--- src/rtl/store_write_buffer.sv ---
// Store write buffer: aligns formatted store data to byte lanes, queues
// stores in a small FIFO and drains them in order over a req/ack handshake.
// Flags illegal/misaligned stores and pending-store hazards for loads.
module store_write_buffer #(
  parameter int unsigned DEPTH = 4,
  parameter int unsigned AW    = 32
) (
  input  logic          clk,
  input  logic          rst_n,
  input  logic          st_valid,
  output logic          st_ready,
  input  logic [AW-1:0] st_addr,
  input  logic [31:0]   st_data,
  input  logic [3:0]    st_size,
  output logic          st_err,
  output logic          mem_req,
  output logic [AW-1:0] mem_addr,
  output logic [31:0]   mem_wdata,
  output logic [3:0]    mem_be,
  input  logic          mem_ack,
  input  logic [AW-1:0] ld_addr,
  output logic          ld_hazard,
  output logic          empty
);

  localparam int unsigned PW       = (DEPTH > 1) ? $clog2(DEPTH) : 1;
  localparam logic [PW:0] FULL_CNT = (PW+1)'(DEPTH);

  typedef enum logic [3:0] {
    SZ_WORD = 4'b0000,
    SZ_BYTE = 4'b0010,
    SZ_HALF = 4'b0100
  } size_e;

  logic [AW-3:0]    word_q [DEPTH];
  logic [31:0]      data_q [DEPTH];
  logic [3:0]       be_q   [DEPTH];
  logic [DEPTH-1:0] valid_q;
  logic [PW-1:0]    wr_ptr, rd_ptr;
  logic [PW:0]      count;
  logic             err_q;

  logic             legal, handshake, push, pop, hazard;
  logic [1:0]       off;
  logic [3:0]       fmt_be;
  logic [31:0]      fmt_data;
  logic             unused_ld_off;

  assign st_ready  = (count != FULL_CNT);
  assign empty     = (count == '0);
  assign mem_req   = !empty;
  assign handshake = st_valid && st_ready;
  assign push      = handshake && legal;
  assign pop       = mem_req && mem_ack;
  assign st_err    = err_q;
  assign ld_hazard = hazard;

  assign mem_addr  = mem_req ? {word_q[rd_ptr], 2'b00} : '0;
  assign mem_wdata = mem_req ? data_q[rd_ptr] : '0;
  assign mem_be    = mem_req ? be_q[rd_ptr] : '0;

  // Load hazards compare word addresses only; byte offset is irrelevant.
  assign unused_ld_off = ^ld_addr[1:0];

  // Legality check and byte-lane placement of the incoming store.
  always_comb begin
    off      = st_addr[1:0];
    legal    = 1'b0;
    fmt_be   = '0;
    fmt_data = '0;
    case (st_size)
      SZ_BYTE: begin
        legal    = 1'b1;
        fmt_be   = 4'b0001 << off;
        fmt_data = {24'b0, st_data[7:0]} << {off, 3'b000};
      end
      SZ_HALF: begin
        legal    = !st_addr[0];
        fmt_be   = 4'b0011 << off;
        fmt_data = {16'b0, st_data[15:0]} << {off, 3'b000};
      end
      SZ_WORD: begin
        legal    = (off == 2'b00);
        fmt_be   = 4'b1111;
        fmt_data = st_data;
      end
      default: legal = 1'b0;
    endcase
  end

  // Any valid entry targeting the load's word raises a hazard.
  always_comb begin
    hazard = 1'b0;
    for (int unsigned i = 0; i < DEPTH; i++) begin
      if (valid_q[PW'(i)] && (word_q[PW'(i)] == ld_addr[AW-1:2])) hazard = 1'b1;
    end
  end

  // Pointer, occupancy and error-pulse registers.
  always_ff @(posedge clk or negedge rst_n) begin
    if (!rst_n) begin
      wr_ptr <= '0;
      rd_ptr <= '0;
      count  <= '0;
      err_q  <= 1'b0;
    end else begin
      err_q <= handshake && !legal;
      if (push) wr_ptr <= wr_ptr + 1'b1;
      if (pop)  rd_ptr <= rd_ptr + 1'b1;
      case ({push, pop})
        2'b10:   count <= count + 1'b1;
        2'b01:   count <= count - 1'b1;
        default: count <= count;
      endcase
    end
  end

  // Entry storage; push and pop never touch the same slot in one cycle.
  always_ff @(posedge clk or negedge rst_n) begin
    if (!rst_n) begin
      valid_q <= '0;
      for (int unsigned i = 0; i < DEPTH; i++) begin
        word_q[PW'(i)] <= '0;
        data_q[PW'(i)] <= '0;
        be_q[PW'(i)]   <= '0;
      end
    end else begin
      if (pop) valid_q[rd_ptr] <= 1'b0;
      if (push) begin
        valid_q[wr_ptr] <= 1'b1;
        word_q[wr_ptr]  <= st_addr[AW-1:2];
        data_q[wr_ptr]  <= fmt_data;
        be_q[wr_ptr]    <= fmt_be;
      end
    end
  end

endmodule

--- config.mk ---
export PLATFORM = ihp-sg13g2
export DESIGN_NAME = store_write_buffer
export DESIGN_NICKNAME = d
export VERILOG_FILES = /design/src/rtl/store_write_buffer.sv
export SDC_FILE = /design/constraint.sdc
export NUM_CORES = 1
export LEC_CHECK = 0
export CAP_MARGIN = 30
export CORE_ASPECT_RATIO = 0.8
export CORE_MARGIN = 18
export CORE_UTILIZATION = 45
export DETAILED_ROUTE_END_ITERATION = 10
export DONT_BUFFER_PORTS = 1
export PLACE_DENSITY = 0.62
export SLEW_MARGIN = 20
export SYNTH_ARGS = -nofsm -noshare
export SYNTH_HDL_FRONTEND = slang
export SYNTH_SLANG_ARGS = --single-unit
--- constraint.sdc ---
create_clock -name clk -period 1.2 [get_ports clk]
set_input_delay 0.18 -clock clk [delete_from_list [all_inputs] [get_ports clk]]
set_output_delay 0.18 -clock clk [all_outputs]
set_load 0.005 [all_outputs]
==> qor.yml, run 1 <==
drt:
  wl_metal3_mm: 26.9
  vias: 9800
  drt_iter0_markers: 576
  wl_metal2_mm: 28.2
  wirelength_mm: 55.8
  drc: 0
  metal4WireLength_um: 713
  drtPass1Iterations: 5
  wl_per_cell_um: 39.2
  postRouteAntennaNets: 0
  viasPerCell: 6.90
logic_synthesis:
  yosysUniqueCellTypes: 31
  synth_commonest_cells: "dfrbpq_1, nand2_1, o21ai_1, mux2_1, xnor2_1"
  synth.most_common_cell: "dfrbpq_1"
  netlist_instances: 1212
  synth_area_um2: 25600
  yosys.area.top_type: "dfrbpq_1"
  ys_top_cells_by_area: "dfrbpq_1, mux4_1, mux2_1, o21ai_1, nand2_1"
  ys_ff_latch: 276
  yosys_warnings: 1
  yosysSeqAreaShare_pct: 52.8
  ys.flop_type: "dfrbpq_1"
  synth.avg_cell_area_um2: 21.1
  yosys.area.top_type_share_pct: 52.8
global_route:
  grt_pass1_vias: 10500
  grt_max_degree: 277
  grt_pass1_wl_mm: 81.6
  grt_usage_pct: 9.44
  antenna_found_initial: 0
  overflow: 0
placement:
  detailed_place.area_um2: 27000
  place.gp.congestion: 0.530
  place.port_buffers: 0
  place_hpwl_mm: 41.8
clocking:
  ctsLongestPathBuffers: 3
  cts_buffers: 44
  cts-root-buf: "buf_8"
  htreeDepth: 3
  clock_latency_ns: 0.31
  clk_pin_slew_worst_paths_ns: 0.02
  cts_tree: "done"
  cts_sinks: 276
worst_setup_path:
  cpLargestDelayFamily: "simple AND/OR/NAND/NOR gates"
  crit_path_start_kind: "flop"
  end_kind: "output pin"
  cp_max_fo: 3
  reg2reg_slack_ns: -0.01
  slowest_stage: "nor4_2"
  path_cells: "xnor2_1 > nand4_1 > nor4_2 > nand4_1 > nand4_1"
  critPathBufInv: 0
  cpPeakStageDelay_ns: 0.23
  crit_top_cell: "nand4_1"
  cp.required_ns: 1.02
  arrival_ns: 1.42
  path_class: "flop to output pin"
timing:
  rsz0062_at_grt: "yes"
  drv_fanout: 0
  clock_skew_ns: 0.00732
  worstMarginPinSlew_ns: 0.433
  holdWs_ns: 0.00644
  worst_slack_ns: -0.397
  maxSlewViolCount: 0
  final_hold_viol_count: 0
  clock.fmax_ghz: 0.626
  finalCritPeriodShare_pct: 133
  relSlewSlack_pct: 82.7
  setup_viol: 82
  fin_crit_ns: 1.60
floorplanning:
  ios: 177
  tap-cell-count: 0
  dieArea_um2: 75500
  die_height_um: 249
  core_um2: 56400
  initial_core_util_pct: 45.4
  die_w_um: 303
  rows: 56
job:
  drv_cap: 0
finish:
  finalNetCount: 1521
  syn_to_final_growth_pct: 23.0
  stdcell_area_um2: 31500
  layout-drive-gt1-share_pct: 16.1
  antenna_cells: 0
  fillCellCount: 2786
hold_path:
  hold_class: "input pin to async pin"
run_status:
  status: "finished, violations left"
  violations: "setup timing"
power:
  p_clk_share_pct: 23.0
  p_sw_mw: 7.82
  seq_power_share_pct: 48.6
  power_density_nw_per_um2: 1130
  intPower_mw: 27.7
  max-vdd-ir-drop_mv: 11.5
  p_leak_nw: 1840
  combPwrFrac_pct: 28.4
  switching_share_pct: 22.0
[per-stage QoR]
| stage | instances | setup slack [ns] | TNS, ns | total power [mW] | util (%) |
|---|---|---|---|---|---|
| after floorplan | 1213 | 0.0187 | 0 | 23.2 | - |
| after global placement | 1301 | -0.226 | -1.17 | 25.8 | 47.8 |
| after detailed placement | 1301 | -0.212 | -2.00 | 25.9 | 47.8 |
| after CTS | 1400 | -0.396 | -7.45 | 35.2 | 53.6 |
| after global routing | 1421 | -0.476 | -12.62 | 36.8 | 55.9 |
| final | 1421 | -0.397 | -4.40 | 35.6 | 55.9 |
[per-layer routing]
metal | part of all wire [%] | GRT usage, % | up-vias
Metal2 | 50 | 21.7 | 4676
Metal5 | 0.027 | 0 | -
Metal3 | 48 | 16.5 | 128
Metal1 | - | - | 4992
Metal4 | 1.3 | 0.0172 | 4
[area by class of cell]
class / count / area, µm² / share of cell area (%)
multi-input cells: 831 / 11200 / 35.7
clock buffers: 49 / 2030 / 6.43
clock inverters: 1 / 10.9 / 0.0346
tie cells: 2 / 14.5 / 0.0461
repair buffers: 247 / 4570 / 14.5
flip-flops and latches: 276 / 13500 / 43.0
inverters: 15 / 83.5 / 0.265
[worst register-to-register path, stage by stage (launching register included)]
cell      delay [ns]
dfrbpq_2        0.20
buf_2           0.08
nor2_2          0.03
a21oi_2         0.11
nand4_1         0.21
buf_4           0.17
buf_16          0.10
buf_1           0.07
o21ai_1         0.10
[logic make-up (layout without fill, tap and decap cells)]
group	count (synthesis)	after routing	share of synthesized area [%]
AO/OA/AOI/OAI	195	195	7.25
XOR/XNOR	127	127	7.20
other	1	2	0.0283
flip-flops	276	276	52.8
AND/OR/NAND/NOR	318	318	10.5
buffers and inverters	104	312	3.51
multiplexers	191	191	18.7
[path summary, 6_finish.rpt]
kind                       cells past startpoint  startpoint         end
setup / recovery                               5  word_q[30]   ld_hazard
hold / removal                                 0       rst_n  word_q[34]
setup reg to reg                               8    count[0]  data_q[55]
hold reg to reg                                2  data_q[56]  data_q[56]
max in group asynchronous                      0       rst_n  data_q[32]
min in group clk                               3     mem_ack    count[2]
[sequential cells by signal (all words and copies together) (netlist names)]
register and flops:
data_q 128, word_q 120, be_q 16, valid_q 4
count 3, rd_ptr 2, wr_ptr 2, st_err 1
[power groups by stage]
stage | Sequential [mW] | Clock (mW) | Combinational, mW
global route | 17.5 | 8.56 | 10.8
floorplan | 16.9 | 0 | 6.32
global placement | 17.3 | 0 | 8.57
CTS | 17.3 | 8.24 | 9.66
detailed placement | 17.3 | 0 | 8.62
finish | 17.3 | 8.17 | 10.1
[repair_timing]
item | CTS | global route
resized for setup | 59 | 116
hold buffers | 31 | 0
setup buffers | 18 | 21
pin swaps | 45 | 47
hold endpoints to repair | 121 | 0
setup endpoints to repair | 90 | 306
[cell usage in the layout, fill, tap and decap left out, types with 3 or more instances in the layout]
cell type	Yosys	routed
dfrbpq_1	276	261
nand2_1	163	157
o21ai_1	156	156
mux2_1	125	125
buf_16	0	82
xnor2_1	81	81
buf_1	30	75
mux4_1	66	66
and2_1	68	63
buf_8	1	53
xor2_1	46	46
buf_2	49	41
dlygate4sd3_1	0	31
nand4_1	30	30
a22oi_1	24	24
nor2b_1	16	16
dfrbpq_2	0	15
inv_1	15	14
buf_4	9	14
nor4_1	16	13
nor2_1	9	8
a21o_1	8	8
nand2_2	0	6
and2_2	0	5
nor2_2	3	4
nor4_2	1	4
a21oi_1	4	4
nor3_1	4	3
nand2b_1	3	3
Power figures use the tool's default switching activity.
==> run 2, diff against run 1 <==
- CORE_UTILIZATION: 45 -> 57
- PLACE_DENSITY: 0.62 -> 0.74
- clock period: 1.2 -> 1.9 ns (I/O delays scaled with it)
==> run 2 against run 1 <==
The run now ends clean; utilization is 7.6 points higher; sequential power is 37% lower; cell count is 8.5% lower; global-route usage is 1.4 points higher; critical path type unchanged; critical endpoint unchanged; register-to-register slack better by 0.39 ns; highest routed layer unchanged; flip-flop and latch count stayed put; clock power is 37% lower.
==> qor.yml, run 2 (synthesized netlist as in run 1, its figures left out) <==
hold_path:
  hold_class: "input pin to async pin"
placement:
  place.port_buffers: 0  # unchanged
  place.gp.congestion: 0.522  # -1.6%
  place_hpwl_mm: 39.5  # -5.6%
drt:
  drc: 0  # unchanged
  wl_metal3_mm: 25.3  # -5.7%
  metal4WireLength_um: 990  # +39%
  postRouteAntennaNets: 0  # unchanged
  wirelength_mm: 51.8  # -7.1%
  drtPass1Iterations: 4  # -1
  drt_iter0_markers: 556  # -3.5%
  vias: 9405  # -4.0%
  viasPerCell: 7.23  # +4.9%
  wl_per_cell_um: 39.9  # +1.6%
  wl_metal2_mm: 25.4  # -9.7%
floorplanning:
  die_height_um: 226  # -9.5%
  dieArea_um2: 61600  # -18%
  tap-cell-count: 0  # unchanged
  core_um2: 43800  # -22%
  rows: 49  # -13%
  initial_core_util_pct: 58.4  # +13 points
  ios: 177  # unchanged
  die_w_um: 273  # -9.8%
global_route:
  antenna_found_initial: 0  # unchanged
  grt_pass1_wl_mm: 77.2  # -5.3%
  grt_usage_pct: 10.8  # +1.4 points
  overflow: 0  # unchanged
  grt_pass1_vias: 9923  # -5.1%
  grt_max_degree: 277  # unchanged
timing:
  rsz0062_at_grt: "no"
  setup_viol: 0  # -100%
  clock_skew_ns: 0.00937  # +0.00206 ns
  drv_fanout: 0  # unchanged
  finalCritPeriodShare_pct: 94.6
  relSlewSlack_pct: 82.4  # -0.37 points
  worstMarginPinSlew_ns: 0.442  # +0.00933 ns
  fin_crit_ns: 1.80
  clock.fmax_ghz: 0.557
  final_hold_viol_count: 0  # unchanged
  tns_ns: 0  # +4.40 ns
  maxSlewViolCount: 0  # unchanged
finish:
  utilization_pct: 63.4  # +7.6 points
  finalNetCount: 1400  # -8.0%
  layout-drive-gt1-share_pct: 5.77  # -10 points
  final_cell_mix: "dfrbpq_1, nand2_1, o21ai_1"
  reg_top3: "data_q: 128 flops, word_q: 120 flops, be_q: 16 flops"
  syn_to_final_growth_pct: 8.58
  regMostFlops: "data_q"
  final_common_cell: "dfrbpq_1"
  largest_reg_flops: 128  # unchanged
  antenna_cells: 0  # unchanged
clocking:
  cts_buffers: 44  # unchanged
  post_cts.repair.setup_buffers: 0  # -18
  cts_tree: "done"
  clock_latency_ns: 0.31  # about the same
  htreeDepth: 3  # unchanged
  clk_pin_slew_worst_paths_ns: 0.03  # about the same
  cts_sinks: 276  # unchanged
  cts-root-buf: "buf_8"
  ctsLongestPathBuffers: 3  # unchanged
power:
  intPower_mw: 16.4  # -41%
  power_density_nw_per_um2: 757  # -33%
  max-vdd-ir-drop_mv: 7.18  # -38%
  p_clk_share_pct: 24.4  # +1.4 points
  p_sw_mw: 4.61  # -41%
  p_leak_nw: 1190  # -35%
  switching_share_pct: 21.9  # -0.10 points
  seq_power_share_pct: 51.9  # +3.3 points
  combPwrFrac_pct: 23.7  # -4.7 points
job:
  drv_cap: 0  # unchanged
worst_setup_path:
  crit_path_start_kind: "flop"
  cp_max_fo: 3  # unchanged
  path_class: "flop to output pin"
  end_kind: "output pin"
  cp.required_ns: 1.62  # +0.60 ns
  arrival_ns: 1.51  # +0.09 ns
run_status:
  status: "finished clean"
-- run 2: cell types whose count changed in the layout (fill, tap and decap cells not counted), sizes merged --
cell,change
dlygate4sd3,-31
buf,-90
-- run 2: final timing paths --
path / from / endpoint / slack [ns] / cells past startpoint
max in group asynchronous: rst_n / data_q[71] / 1.45 / 0
setup reg to reg: count[1] / word_q[84] / 0.38 / 6
min in group clk: st_addr[21] / word_q[109] / 0.11 / 1
hold / removal: rst_n / data_q[89] / 0.1 / 0
hold reg to reg: data_q[57] / data_q[57] / 0.28 / 2
setup / recovery: word_q[59] / ld_hazard / 0.10 / 5
-- run 2: layout make-up --
class	count	area [µm²]
fillers	2036	16000
flip-flops and latches	276	13500
multi-input cells	831	11200
clock buffers	49	2030
repair buffers	126	958
inverters	15	81.6
tie cells	2	14.5
clock inverters	1	10.9
-- run 2: critical path, cell delays in order (launching register included) --
cell	delay [ns]
dfrbpq_1	0.21
xnor2_1	0.24
nand4_1	0.18
nor4_1	0.24
nand4_1	0.20
nand4_1	0.14
-- run 2: metal layers --
layer	global-route usage [%]	part of all wire, %
Metal2	24.5	49
Metal3	19.3	49
Metal4	0.00687	1.9
Metal5	0	0.18
-- run 2: timing repair --
item,in CTS,in global routing
gates resized for setup,0,2
setup endpoints to repair,0,16
hold buffers,0,0
-- run 2: power groups by stage --
stage / combinational, mW / clock, mW / sequential [mW]
6_report: 4.98 / 5.14 / 10.9
5_1_grt: 5.29 / 5.35 / 11.1
4_1_cts: 4.99 / 5.14 / 10.9
3_5_place_dp: 4.96 / 0 / 11.0
3_3_place_gp: 4.90 / 0 / 10.9
2_1_floorplan: 3.99 / 0 / 10.7
-- run 2: stage by stage --
step	hold slack [ns]	power [mW]	cell area (µm²)	setup WS (ns)	instances
6_report	0.0970	21.0	27800	0.103	1300
2_1_floorplan	0.262	14.7	25600	0.614	1213
3_5_place_dp	0.276	15.9	25700	0.193	1250
5_1_grt	0.0600	21.7	27800	0.000356	1300
4_1_cts	0.0804	21.1	27800	0.0596	1300
3_3_place_gp	0.271	15.8	25700	0.232	1250
==> run 3, diff against run 2 <==
- CORE_ASPECT_RATIO: 0.8 -> 0.9
- CORE_UTILIZATION: 57 -> 45
- HOLD_SLACK_MARGIN: unset -> 0.06
- PLACE_DENSITY: 0.74 -> 0.6
==> run 3 against run 2 <==
Combinational power is 0.8% higher; clock skew shrank 0.0027 ns; clock power is 0.8% higher; worst setup slack better by 0.075 ns; wire length grew 5.3%.
==> qor.yml, run 3 (synthesized netlist as in run 1, its figures left out) <==
run_status:
  status: "finished clean"
power:
  power_density_nw_per_um2: 757  # about the same
  switching_share_pct: 21.9  # about the same
  p_sw_mw: 4.63  # +0.40%
  max-vdd-ir-drop_mv: 7.26  # +1.0%
  p_leak_nw: 1940  # +62%
  intPower_mw: 16.5  # +0.46%
  seq_power_share_pct: 51.7  # -0.2 points
  combPwrFrac_pct: 23.8  # about the same
  p_clk_share_pct: 24.5  # about the same
finish:
  regMostFlops: "data_q"
  antenna_cells: 0  # unchanged
  layout-drive-gt1-share_pct: 6.93  # +1.2 points
  syn_to_final_growth_pct: 9.02
  stdcell_area_um2: 27900  # +0.40%
  final_cell_mix: "dfrbpq_1, nand2_1, o21ai_1"
  largest_reg_flops: 128  # unchanged
  final_common_cell: "dfrbpq_1"
  reg_top3: "data_q: 128 flops, word_q: 120 flops, be_q: 16 flops"
  finalNetCount: 1398  # -0.14%
clocking:
  ctsLongestPathBuffers: 3  # unchanged
  htreeDepth: 3  # unchanged
  cts-root-buf: "buf_8"
  clk_pin_slew_worst_paths_ns: 0.03  # about the same
  cts_sinks: 276  # unchanged
  cts_buffers: 44  # unchanged
  post_cts.repair.setup_buffers: 0  # unchanged
  clock_latency_ns: 0.31  # about the same
  cts_tree: "done"
floorplanning:
  die_w_um: 287  # +5.3%
  core_um2: 56000  # +28%
  ios: 177  # unchanged
  rows: 59  # +20%
  initial_core_util_pct: 45.7  # -13 points
  dieArea_um2: 75400  # +22%
  tap-cell-count: 0  # unchanged
  die_height_um: 262  # +16%
drt:
  wl_metal2_mm: 26.9  # +5.8%
  drtPass1Iterations: 4  # unchanged
  viasPerCell: 7.14  # -1.2%
  wl_per_cell_um: 42.0  # +5.4%
  drt_iter0_markers: 440  # -21%
  highest_layer: "Metal4"
  metal4WireLength_um: 484  # -51%
  vias: 9274  # -1.4%
  wl_metal3_mm: 27.2  # +7.3%
  postRouteAntennaNets: 0  # unchanged
  drc: 0  # unchanged
  wirelength_mm: 54.6  # +5.3%
worst_setup_path:
  reg2regPathDepth: 6  # unchanged
  crit_path_start_kind: "flop"
  reg2reg_from: "count[1]"
  cp_max_fo: 3  # unchanged
  cp.required_ns: 1.62  # about the same
  reg2reg_slack_ns: 0.43  # +0.05 ns
  path_class: "flop to output pin"
  r2r-end: "word_q[14]"
  path_cells: "xnor2_1 > nand4_1 > nor4_2 > nand4_1 > nand4_1"
  slowest_stage: "nor4_2"
  cpPeakStageDelay_ns: 0.24  # about the same
  arrival_ns: 1.44  # -0.07 ns
  crit_top_cell: "nand4_1"
  end_kind: "output pin"
global_route:
  grt_pass1_vias: 10000  # +1.2%
  grt_max_degree: 277  # unchanged
  grt_pass1_wl_mm: 80.0  # +3.6%
  grt_usage_pct: 9.34  # -1.5 points
  antenna_found_initial: 0  # unchanged
  overflow: 0  # unchanged
timing:
  worstMarginPinSlew_ns: 0.518  # +0.0759 ns
  clock.fmax_ghz: 0.581  # +4.3%
  fin_crit_ns: 1.72  # -0.0747 ns
  drv_fanout: 0  # unchanged
  finalCritPeriodShare_pct: 90.6  # -3.9 points
  relSlewSlack_pct: 79.3  # -3.0 points
  clock_skew_ns: 0.00663  # -0.00274 ns
  maxSlewViolCount: 0  # unchanged
  setup_viol: 0  # unchanged
  final_hold_viol_count: 0  # unchanged
  holdWs_ns: 0.0994  # +0.00239 ns
placement:
  place.port_buffers: 0  # unchanged
  detailed_place.area_um2: 25800  # +0.32%
  place.gp.congestion: 0.493  # -5.6%
  place_hpwl_mm: 41.3  # +4.8%
job:
  drv_cap: 0  # unchanged
hold_path:
  hold_class: "input pin to async pin"
==> run 3: cell types whose count changed in the layout (fill, tap and decap cells not counted), sizes merged <==
cell	change
dlygate4sd3	+1
buf	-3
==> run 3: repair_timing <==
action                                 4_1_cts  5_1_grt
endpoints found under the hold margin        0        1
gates resized for setup                      0        5
setup endpoints to repair                    0       16
hold buffers                                 0        1
==> run 3: worst max path at each step <==
stage,startpoint,end,slack (ns),cells past startpoint
finish,word_q[39],ld_hazard,0.18,5
global route,word_q[37],ld_hazard,-0.0006,5
CTS,word_q[0],ld_hazard,0.01,5
detailed placement,st_addr[1],word_q[0],0.16,6
global placement,st_addr[1],word_q[11],0.18,6
floorplan,rd_ptr[0],mem_addr[28],0.61,4
==> run 3: routing by layer <==
layer / GRT usage (%) / up-vias
Metal3: 16.9 / 86
Metal1: - / 4727
Metal5: 0 / -
Metal4: 0 / 0
Metal2: 20.7 / 4461
==> run 3: area by class of cell <==
type	count	area, µm²
Fill cell	3043	28100
Sequential cell	276	13500
Timing Repair Buffer	124	1060
Inverter	15	81.6
Clock inverter	1	10.9
Multi-Input combinational cell	831	11200
Tie cell	2	14.5
Clock buffer	49	2030
==> run 3: power by group through the flow <==
stage                     Sequential, mW  Combinational [mW]  Clock (mW)
after floorplan                     10.7                3.99           0
after global placement              11.0                5.04           0
after detailed placement            11.0                5.05           0
after CTS                           10.9                5.08        5.19
after global routing                11.1                5.43        5.39
final                               10.9                5.02        5.18
==> run 3: critical path: cells and delay by family (launching register included) <==
kind | cells | cell delay, ns
AND/OR/NAND/NOR | 4 | 0.76
flip-flops | 1 | 0.20
XOR/XNOR | 1 | 0.16
==> run 3: per-stage QoR <==
step	setup WS [ns]	util (%)	total power [mW]	TNS [ns]	cells
detailed placement	0.158	46.1	16.1	0	1247
floorplan	0.614	-	14.7	0	1213
finish	0.178	49.9	21.1	0	1298
global route	-0.000597	49.9	21.9	-0.000597	1298
CTS	0.00985	49.8	21.2	0	1297
global placement	0.184	46.1	16.0	0	1247
